<file path="src/rtl/wb_decoder_pkg.sv">
// Shared definitions for the Wishbone aperture decoder: FSM encoding,
// default error read value and error-count width.
package wb_decoder_pkg;

  typedef enum logic [1:0] {
    ST_IDLE   = 2'd0,
    ST_ACTIVE = 2'd1,
    ST_DONE   = 2'd2
  } dec_state_e;

  localparam logic [31:0] DEFAULT_READ_VALUE_C = 32'hBAD_FAB_AC;
  localparam int          ERR_CNT_W            = 8;

endpackage

</file>
<file path="src/rtl/wb_timeout_counter.sv">
// Watchdog for the ACTIVE state: counts enabled cycles and flags the
// cycle whose increment makes the count reach TIMEOUT.
module wb_timeout_counter #(
  parameter int TIMEOUT_CNTR_WIDTH = 3,
  parameter int TIMEOUT            = 7
) (
  input  logic clk_i,
  input  logic rst_i,
  input  logic clear_i,
  input  logic enable_i,
  output logic expired_o
);

  localparam logic [TIMEOUT_CNTR_WIDTH-1:0] LIMIT = TIMEOUT_CNTR_WIDTH'(TIMEOUT);

  logic [TIMEOUT_CNTR_WIDTH-1:0] cnt_q;
  logic [TIMEOUT_CNTR_WIDTH-1:0] cnt_d;

  // Holds at LIMIT so the count can never wrap back under the limit.
  always_comb begin
    cnt_d = cnt_q;
    if (clear_i) begin
      cnt_d = '0;
    end else if (enable_i && (cnt_q != LIMIT)) begin
      cnt_d = cnt_q + TIMEOUT_CNTR_WIDTH'(1);
    end
  end

  assign expired_o = enable_i && !clear_i && (cnt_d == LIMIT);

  always_ff @(posedge clk_i) begin
    if (rst_i) begin
      cnt_q <= '0;
    end else begin
      cnt_q <= cnt_d;
    end
  end

endmodule

</file>
<file path="src/rtl/wb_aperture_decoder.sv">
// Wishbone aperture decoder: routes a bridge request to one of NUM_CH slave
// channels by address, with watchdog, error completion and error logging.
module wb_aperture_decoder
  import wb_decoder_pkg::*;
#(
  parameter int                         NUM_CH             = 4,
  parameter int                         APERWIDTH          = 17,
  parameter int                         APERSIZE           = 10,
  parameter logic [NUM_CH*APERWIDTH-1:0] BASE_ADDR_VEC     = {17'h05000, 17'h04000, 17'h01000, 17'h00000},
  parameter logic [31:0]                DEFAULT_READ_VALUE = DEFAULT_READ_VALUE_C,
  parameter int                         TIMEOUT_CNTR_WIDTH = 3,
  parameter int                         TIMEOUT            = 7
) (
  input  logic                   WBs_CLK_i,
  input  logic                   WBs_RST_i,
  input  logic [APERWIDTH-1:0]   WBs_ADR_i,
  input  logic                   WBs_CYC_i,
  input  logic                   WBs_STB_i,
  output logic [NUM_CH-1:0]      WBs_CYC_ch_o,
  input  logic [NUM_CH*32-1:0]   WBs_DAT_ch_i,
  input  logic [NUM_CH-1:0]      WBs_ACK_ch_i,
  output logic [31:0]            WBs_RD_DAT_o,
  output logic                   WBs_ACK_o,
  input  logic                   Err_Clr_i,
  output logic                   Timeout_o,
  output logic [ERR_CNT_W-1:0]   Err_Cnt_o,
  output logic [APERWIDTH-1:0]   Err_Adr_o,
  output logic [1:0]             Dbg_State_o
);

  localparam int SEL_LSB = APERSIZE + 2;
  localparam int SEL_W   = APERWIDTH - SEL_LSB;
  localparam int IDX_W   = (NUM_CH > 1) ? $clog2(NUM_CH) : 1;

  // Handshake: a request is CYC&STB seen in IDLE; the bridge sees exactly one
  // WBs_ACK_o cycle per request and must drop CYC before the next request.
  // Channel side: CYC_ch[sel] stays high until ACK_ch[sel], abort or timeout.

  dec_state_e             state_q;
  logic [IDX_W-1:0]       sel_q;
  logic [NUM_CH-1:0]      cyc_ch_q;
  logic                   ack_q;
  logic [31:0]            rd_dat_q;
  logic                   timeout_q;
  logic [ERR_CNT_W-1:0]   err_cnt_q;
  logic [ERR_CNT_W-1:0]   err_cnt_d;
  logic [APERWIDTH-1:0]   err_adr_q;

  logic                   req;
  logic                   hit;
  logic [IDX_W-1:0]       hit_idx;
  logic [NUM_CH-1:0]      hit_onehot;
  logic                   sel_ack;
  logic [31:0]            sel_dat;
  logic                   wd_clear;
  logic                   wd_enable;
  logic                   wd_expired;
  logic                   err_evt;

  assign req = WBs_CYC_i && WBs_STB_i;

  // Descending scan so the lowest matching channel index is the one left.
  always_comb begin
    hit     = 1'b0;
    hit_idx = '0;
    for (int i = NUM_CH - 1; i >= 0; i--) begin
      if (WBs_ADR_i[APERWIDTH-1:SEL_LSB] == BASE_ADDR_VEC[i*APERWIDTH+SEL_LSB +: SEL_W]) begin
        hit     = 1'b1;
        hit_idx = IDX_W'(i);
      end
    end
  end

  always_comb begin
    hit_onehot = '0;
    for (int i = 0; i < NUM_CH; i++) begin
      hit_onehot[i] = (hit_idx == IDX_W'(i));
    end
  end

  always_comb begin
    sel_ack = 1'b0;
    sel_dat = '0;
    for (int i = 0; i < NUM_CH; i++) begin
      if (sel_q == IDX_W'(i)) begin
        sel_ack = WBs_ACK_ch_i[i];
        sel_dat = WBs_DAT_ch_i[i*32 +: 32];
      end
    end
  end

  assign wd_clear  = (state_q == ST_IDLE) && req && hit;
  assign wd_enable = (state_q == ST_ACTIVE);

  wb_timeout_counter #(
    .TIMEOUT_CNTR_WIDTH (TIMEOUT_CNTR_WIDTH),
    .TIMEOUT            (TIMEOUT)
  ) u_watchdog (
    .clk_i     (WBs_CLK_i),
    .rst_i     (WBs_RST_i),
    .clear_i   (wd_clear),
    .enable_i  (wd_enable),
    .expired_o (wd_expired)
  );

  // A selected ACK in the expiry cycle wins, so it masks the error.
  assign err_evt = ((state_q == ST_IDLE) && req && !hit) ||
                   ((state_q == ST_ACTIVE) && WBs_CYC_i && !sel_ack && wd_expired);

  always_comb begin
    err_cnt_d = err_cnt_q;
    if (Err_Clr_i) begin
      err_cnt_d = err_evt ? ERR_CNT_W'(1) : '0;
    end else if (err_evt && (err_cnt_q != '1)) begin
      err_cnt_d = err_cnt_q + ERR_CNT_W'(1);
    end
  end

  always_ff @(posedge WBs_CLK_i) begin
    if (WBs_RST_i) begin
      state_q   <= ST_IDLE;
      sel_q     <= '0;
      cyc_ch_q  <= '0;
      ack_q     <= 1'b0;
      rd_dat_q  <= '0;
      timeout_q <= 1'b0;
      err_cnt_q <= '0;
      err_adr_q <= '0;
    end else begin
      ack_q     <= 1'b0;
      timeout_q <= 1'b0;
      err_cnt_q <= err_cnt_d;
      if (err_evt) begin
        err_adr_q <= WBs_ADR_i;
      end
      case (state_q)
        ST_IDLE: begin
          if (req) begin
            if (hit) begin
              sel_q    <= hit_idx;
              cyc_ch_q <= hit_onehot;
              state_q  <= ST_ACTIVE;
            end else begin
              rd_dat_q <= DEFAULT_READ_VALUE;
              ack_q    <= 1'b1;
              state_q  <= ST_DONE;
            end
          end
        end
        ST_ACTIVE: begin
          if (!WBs_CYC_i) begin
            cyc_ch_q <= '0;
            state_q  <= ST_IDLE;
          end else if (sel_ack) begin
            rd_dat_q <= sel_dat;
            ack_q    <= 1'b1;
            cyc_ch_q <= '0;
            state_q  <= ST_DONE;
          end else if (wd_expired) begin
            rd_dat_q  <= DEFAULT_READ_VALUE;
            ack_q     <= 1'b1;
            timeout_q <= 1'b1;
            cyc_ch_q  <= '0;
            state_q   <= ST_DONE;
          end
        end
        ST_DONE: begin
          if (!WBs_CYC_i) begin
            state_q <= ST_IDLE;
          end
        end
        default: begin
          cyc_ch_q <= '0;
          state_q  <= ST_IDLE;
        end
      endcase
    end
  end

  assign WBs_CYC_ch_o = cyc_ch_q;
  assign WBs_ACK_o    = ack_q;
  assign WBs_RD_DAT_o = rd_dat_q;
  assign Timeout_o    = timeout_q;
  assign Err_Cnt_o    = err_cnt_q;
  assign Err_Adr_o    = err_adr_q;
  assign Dbg_State_o  = state_q;

endmodule

</file>
<file path="config.mk">
export PLATFORM = asap7
export DESIGN_NAME = wb_aperture_decoder
export DESIGN_NICKNAME = d
export VERILOG_FILES = /design/src/rtl/wb_decoder_pkg.sv /design/src/rtl/wb_timeout_counter.sv /design/src/rtl/wb_aperture_decoder.sv
export SDC_FILE = /design/constraint.sdc
export NUM_CORES = 1
export LEC_CHECK = 0
export BUFFER_PORTS_ARGS = -buffer_cell BUFx2_ASAP7_75t_R
export CORE_MARGIN = 1
export CORE_UTILIZATION = 51
export CORNER = WC
export DETAILED_ROUTE_END_ITERATION = 8
export PLACE_DENSITY = 0.93
export SLEW_MARGIN = 5
export SYNTH_ARGS = -nofsm -noshare
export SYNTH_HDL_FRONTEND = slang
export SYNTH_SLANG_ARGS = --single-unit
</file>
<file path="constraint.sdc">
# times in ps, capacitances in fF
create_clock -name WBs_CLK_i -period 510 [get_ports WBs_CLK_i]
set_input_delay 127.5 -clock WBs_CLK_i [delete_from_list [all_inputs] [get_ports WBs_CLK_i]]
set_output_delay 127.5 -clock WBs_CLK_i [all_outputs]
set_load 1 [all_outputs]
</file>
==> out/qor.csv, run 1 <==
stage;metric;value;unit
run_status;outcome;finished clean;
yosys;yosysWarnings;1;
job;cap_violations;0;
cells_and_area;diodes;0;
drt;drc;0;
critical_path;cp.required;584;ps
critical_path;startpoint_type;flip-flop;
yosys;postSynthAreaPerCell;0.111;um2
cts;worstSkewPairLatency;92;ps
yosys;synth_top_area_frac;0.298;
critical_path;critPathMaxFanout;34;
global_route;grt_overflow_total;0;
min_path;hp-class;primary input to flip-flop;
cells_and_area;final_core_util;0.644;
sta;tightest_slew;206;ps
global_route;grt_pass1_vias;5491;
cts;cts_tree;done;
drt;vias;5666;
die;boundaryPins;219;
global_route;grt_use_total;0.105;
drt;dr_wl_m3;673;um
yosys;syn_area;68.4;um2
yosys;syn_inst;617;
cells_and_area;nets;951;
die;rows;42;
critical_path;crit_chain;BUFx5 > BUFx3 > NAND2x1 > OA211x2 > NOR2x1 > AND3x1 > AO21x1 > AND2x2;
sta;timing.fmax;2080;MHz
cts;clk_path_buf_depth;2;
global_route;grt_use_m2;0.211;
cts;cts_resized;0;
critical_path;crit_type;flip-flop to flip-flop;
sta;hold_viol;0;
critical_path;worstPathBufferInverterCount;2;
cts;htree_levels;3;
power;power.total;0.287;mW
yosys;yosys.area.top_type;DFFHQNx1;
yosys;syn-num-nets;771;
cts;path_clk_slew;35;ps
sta;drv_slew;0;
cells_and_area;seq_area;20.4;um2
cts;cts_hold_buf;0;
global_route;grtUsagem4;0.0749;
drt;wl_m2;537;um
yosys;synth_cell_type_count;29;
global_route;grt_pass1_wl;2480;um
placement;dp_hpwl;1250;um
sta;finalSetupTns;0;ps
yosys;ys_seq_area_frac;0.298;
cells_and_area;drive_above_1_share;0.491;
global_route;busiest_layer;M2;
placement;gp_congestion;0.584;
sta;fin_crit_sh;0.941;
drt;drt_iter0_markers;115;
cells_and_area;multi_input_area;36.0;um2
critical_path;slowest_delay;107;ps
drt;wl_m4;242;um
cts;cts_buffers;9;
cells_and_area;final_cell_mix;BUFx2 (228), INVx1 (137), OA211x2 (108);
yosys;synthTopCellsByArea;DFFHQNx1 (30%), OA211x2 (18%), NAND2x1 (12%);
global_route;grtUsagem3;0.184;
critical_path;cp_slowest_cell;DFFHQNx3;
drt;vias_per_cell;6.40;
power;ir_drop;0.00170;V
power;leakagePower;1080;nW
power;powerDensity;3390;nW/um2
die;die_x;13.6;um
die;core_area;131;um2
drt;wl_per_cell;1.76;um
sta;rsz0062_at_grt;false;
die;start_util;0.522;
die;dieArea;185;um2
cts;root_buffer;BUFx4;
cells_and_area;areaGrowthSynthToFinish;23.3;%
drt;first_pass_iters;6;
cts;postCtsSetupBuffers;0;
sta;clock_skew;5.94;ps
cells_and_area;layout_commonest_cell;BUFx2;
drt;drt_wl_total;1560;um
drt;ant_nets;0;
critical_path;critPathArrivalTime;554;ps
cts;cts.sinks;70;
die;die_h;13.6;um
critical_path;cp_top_family;buffers and inverters;
sta;setup_violations;0;
sta;slew_headroom;0.355;
placement;portBuffers;218;
global_route;grt_max_degree;71;
critical_path;crit_path_end_kind;flip-flop;
cells_and_area;num-fill-cells;687;
yosys;synth_seq_cells;70;
sta;fin_crit;480;ps
-- cells by family (layout without fill, tap and decap cells) --
kind of cell / after synthesis / in the layout / share of synthesized area
AOI/OAI and AO/OA: 166 / 166 / 0.300
buffers and inverters: 208 / 393 / 0.176
DFF: 70 / 70 / 0.298
and+or+nand+nor: 173 / 173 / 0.226
-- area by class of cell --
type	instances	area share
Clock buffer	10	0.0133
Multi-Input combinational cell	339	0.426
Timing Repair Buffer	237	0.209
Inverter	140	0.0741
Sequential cell	70	0.242
Tap cell	84	0.0290
Clock inverter	6	0.00639
-- final timing paths --
kind	start	cells past startpoint	endpoint	slack (ps)
min	Err_Clr_i	2	Err_Cnt_o[7]$_SDFFE_PP0P_	58
max	sel_q[0]$_SDFFE_PP0P_	8	WBs_RD_DAT_o[30]$_SDFFE_PP0P_	30
min reg2reg	WBs_RD_DAT_o[17]$_SDFFE_PP0P_	1	WBs_RD_DAT_o[17]$_SDFFE_PP0P_	86
max reg2reg	sel_q[0]$_SDFFE_PP0P_	8	WBs_RD_DAT_o[30]$_SDFFE_PP0P_	30
-- Yosys cell counts, drive strengths merged --
library cell	n
OA31	1
DFFHQN	70
AO21	17
AND5	1
OR3	9
OAI21	4
OA22	1
AND4	7
AOI211	22
AOI21	2
INV	140
OR4	7
AND2	15
OA211	108
OA21	7
NAND2	91
AO31	1
BUF	68
AO221	1
NOR2	20
NOR3	1
AND3	20
AO211	2
OR2	2
-- per-stage QoR --
step | hold WS, ps | worst slack (ps) | std cells | cell area [um2]
after floorplan | 82.5 | 27.4 | 617 | 68.4
after global placement | 85.5 | 27.9 | 870 | 82.8
after detailed placement | 84.7 | 24.4 | 870 | 82.8
after CTS | 54.8 | 33.0 | 886 | 84.4
after global routing | 53.3 | 14.5 | 886 | 84.4
final | 57.7 | 30.1 | 886 | 84.4
-- registers in the layout, summed over array words and instances, names as in the netlist --
register,cells
sel_q,2
WBs_ACK_o,1
WBs_CYC_ch_o,4
Dbg_State_o,2
u_watchdog.cnt_q,3
Timeout_o,1
WBs_RD_DAT_o,32
Err_Adr_o,17
Err_Cnt_o,8
-- routing by layer --
metal	part of all wire	vias up
M6	0	0
M7	0	-
M4	0.15	110
M2	0.34	2792
M1	-	2370
M3	0.43	394
M5	0.070	0
-- power by group --
part / switching (mW) / internal [mW] / total (mW) / leakage (nW)
clock network: 0.0495 / 0.0364 / 0.0860 / 27.9
registers: 0.00405 / 0.135 / 0.139 / 184
logic: 0.0268 / 0.0339 / 0.0615 / 873
No activity file was read; power rests on OpenSTA's default activity.
==> run 2, diff against run 1 <==
PLACE_DENSITY = 0.87   (was 0.93)
SLEW_MARGIN = not set   (was 5)
==> run 2 against run 1 <==
Via count rose by 1.4%. Worst setup slack improved by 16 ps. Flip-flop and latch count unchanged. Sequential power barely moved. Largest power group unchanged.
==> out/qor.csv, run 2 (synthesized netlist as in run 1, its figures left out) <==
stage;metric;value;unit;change
run_status;outcome;finished clean;;unchanged
drt;wl_m2;563;um;was 537 um
cts;root_buffer;BUFx4;;unchanged
sta;slew_headroom;0.120;;was 0.355
power;powerDensity;3670;nW/um2;was 3390 nW/um2
die;core_area;131;um2;unchanged
power;ir_drop;0.00201;V;was 0.00170 V
cts;clk_path_buf_depth;2;;unchanged
sta;tightest_slew;281;ps;was 206 ps
cts;path_clk_slew;34;ps;was 35 ps
sta;drv_slew;0;;unchanged
critical_path;cp.required;581;ps;was 584 ps
sta;clock_skew;6.04;ps;was 5.94 ps
min_path;hp-class;primary input to flip-flop;;unchanged
global_route;grt_use_total;0.107;;was 0.105
drt;vias_per_cell;6.51;;was 6.40
critical_path;critPathMaxFanout;16;;was 34
cts;postCtsSetupBuffers;0;;unchanged
placement;dp_hpwl;1300;um;was 1250 um
cells_and_area;diodes;0;;unchanged
die;dieArea;185;um2;unchanged
cts;cts_tree;done;;unchanged
die;die_h;13.6;um;unchanged
drt;drc;0;;unchanged
die;rows;42;;unchanged
drt;wl_per_cell;1.83;um;was 1.76 um
sta;fin_ws;46.1;ps;was 30.1 ps
placement;gp_congestion;0.609;;was 0.584
critical_path;crit_type;flip-flop to flip-flop;;unchanged
cts;worstSkewPairLatency;90;ps;was 92 ps
critical_path;critPathArrivalTime;535;ps;was 554 ps
drt;drt_wl_total;1610;um;was 1560 um
drt;dr_wl_m3;715;um;was 673 um
sta;fin_crit;464;ps;was 480 ps
sta;finalSetupTns;0;ps;unchanged
cells_and_area;layout_commonest_cell;BUFx2;;unchanged
die;start_util;0.522;;unchanged
sta;timing.fmax;2160;MHz;was 2080 MHz
drt;first_pass_iters;4;;was 6
sta;setup_violations;0;;unchanged
global_route;grt_pass1_vias;5544;;was 5491
critical_path;startpoint_type;flip-flop;;unchanged
die;boundaryPins;219;;unchanged
cts;cts_hold_buf;0;;unchanged
cells_and_area;final_cell_mix;BUFx2 (226), INVx1 (137), OA211x2 (108);;was BUFx2 (228), INVx1 (137), OA211x2 (108)
sta;fin_crit_sh;0.910;;was 0.941
global_route;grt_max_degree;101;;was 71
cells_and_area;areaGrowthSynthToFinish;23.8;%;was 23.3%
drt;drt_iter0_markers;121;;was 115
cts;cts.sinks;70;;unchanged
sta;hold_viol;0;;unchanged
die;die_x;13.6;um;unchanged
cells_and_area;nets;947;;was 951
global_route;grt_overflow_total;0;;unchanged
cells_and_area;drive_above_1_share;0.489;;was 0.491
drt;vias;5745;;was 5666
power;leakagePower;1090;nW;was 1080 nW
placement;portBuffers;218;;unchanged
cts;htree_levels;3;;unchanged
cells_and_area;largest_register_ffs;32;;unchanged
drt;ant_nets;0;;unchanged
cts;cts_buffers;9;;unchanged
placement;pre_cts_ws;23.6;ps;was 24.4 ps
drt;wl_m4;222;um;was 242 um
job;cap_violations;0;;unchanged
sta;rsz0062_at_grt;false;;unchanged
critical_path;crit_path_end_kind;flip-flop;;unchanged
global_route;grt_pass1_wl;2540;um;was 2480 um
cts;cts_resized;0;;unchanged
[run 2: cell types whose count changed in the layout (fill, tap and decap cells not counted)]
cell / before / now
BUFx6f: 3 / 4
BUFx10: 1 / 3
INVx5: 2 / 1
BUFx24: 0 / 1
INVx6: 1 / 0
INVx3: 3 / 1
BUFx2: 228 / 226
BUFx4f: 0 / 1
BUFx3: 5 / 2
[run 2: routing by layer]
metal,track usage,part of all wire,up-vias
M7,0,0,-
M6,0,0,0
M5,0.0533,0.069,0
M4,0.0624,0.14,107
M3,0.197,0.44,412
M2,0.217,0.35,2864
M1,-,-,2362
[run 2: path summary, 6_finish.rpt]
check | start | end | slack, ps | cells past startpoint
worst max-delay path | sel_q[0]$_SDFFE_PP0P_ | Err_Adr_o[6]$_SDFFE_PP0P_ | 46 | 7
worst min-delay path | Err_Clr_i | Err_Cnt_o[7]$_SDFFE_PP0P_ | 61 | 2
worst max register to register | sel_q[0]$_SDFFE_PP0P_ | Err_Adr_o[6]$_SDFFE_PP0P_ | 46 | 7
worst min register to register | WBs_RD_DAT_o[19]$_SDFFE_PP0P_ | WBs_RD_DAT_o[19]$_SDFFE_PP0P_ | 85 | 1
[run 2: power by group]
group	leakage, nW	internal [mW]	total, mW	switching (mW)
Combinational	866	0.0339	0.0623	0.0276
Clock	42.2	0.0638	0.109	0.0456
Sequential	184	0.135	0.139	0.00371
[run 2: layout make-up]
| class | instances | area (um2) |
|---|---|---|
| fill | 717 | 46.3 |
| multi-input combinational | 339 | 36.0 |
| sequential | 70 | 20.4 |
| timing repair buffer | 233 | 17.4 |
| inverter | 140 | 6.25 |
| tap | 84 | 2.45 |
| clock buffer | 14 | 2.08 |
| clock inverter | 2 | 0.175 |
[run 2: critical path: stages, from the launching register on]
cell and delay [ps]:
DFFHQNx3 123, AND2x2 45, AO211x2 43, AO21x1 46, OA21x2 61, BUFx5 60, NAND2x1 21, OA211x2 41
[run 2: through the flow]
step,instance area [um2],cells,hold WS [ps],total power [mW],utilization
detailed placement,82.5,866,84.8,0.206,0.630
finish,84.8,882,60.5,0.311,0.647
global route,84.8,882,53.3,0.319,0.647
global placement,82.5,866,85.1,0.205,0.630
floorplan,68.4,617,82.5,0.184,-
CTS,84.8,882,57.5,0.312,0.647
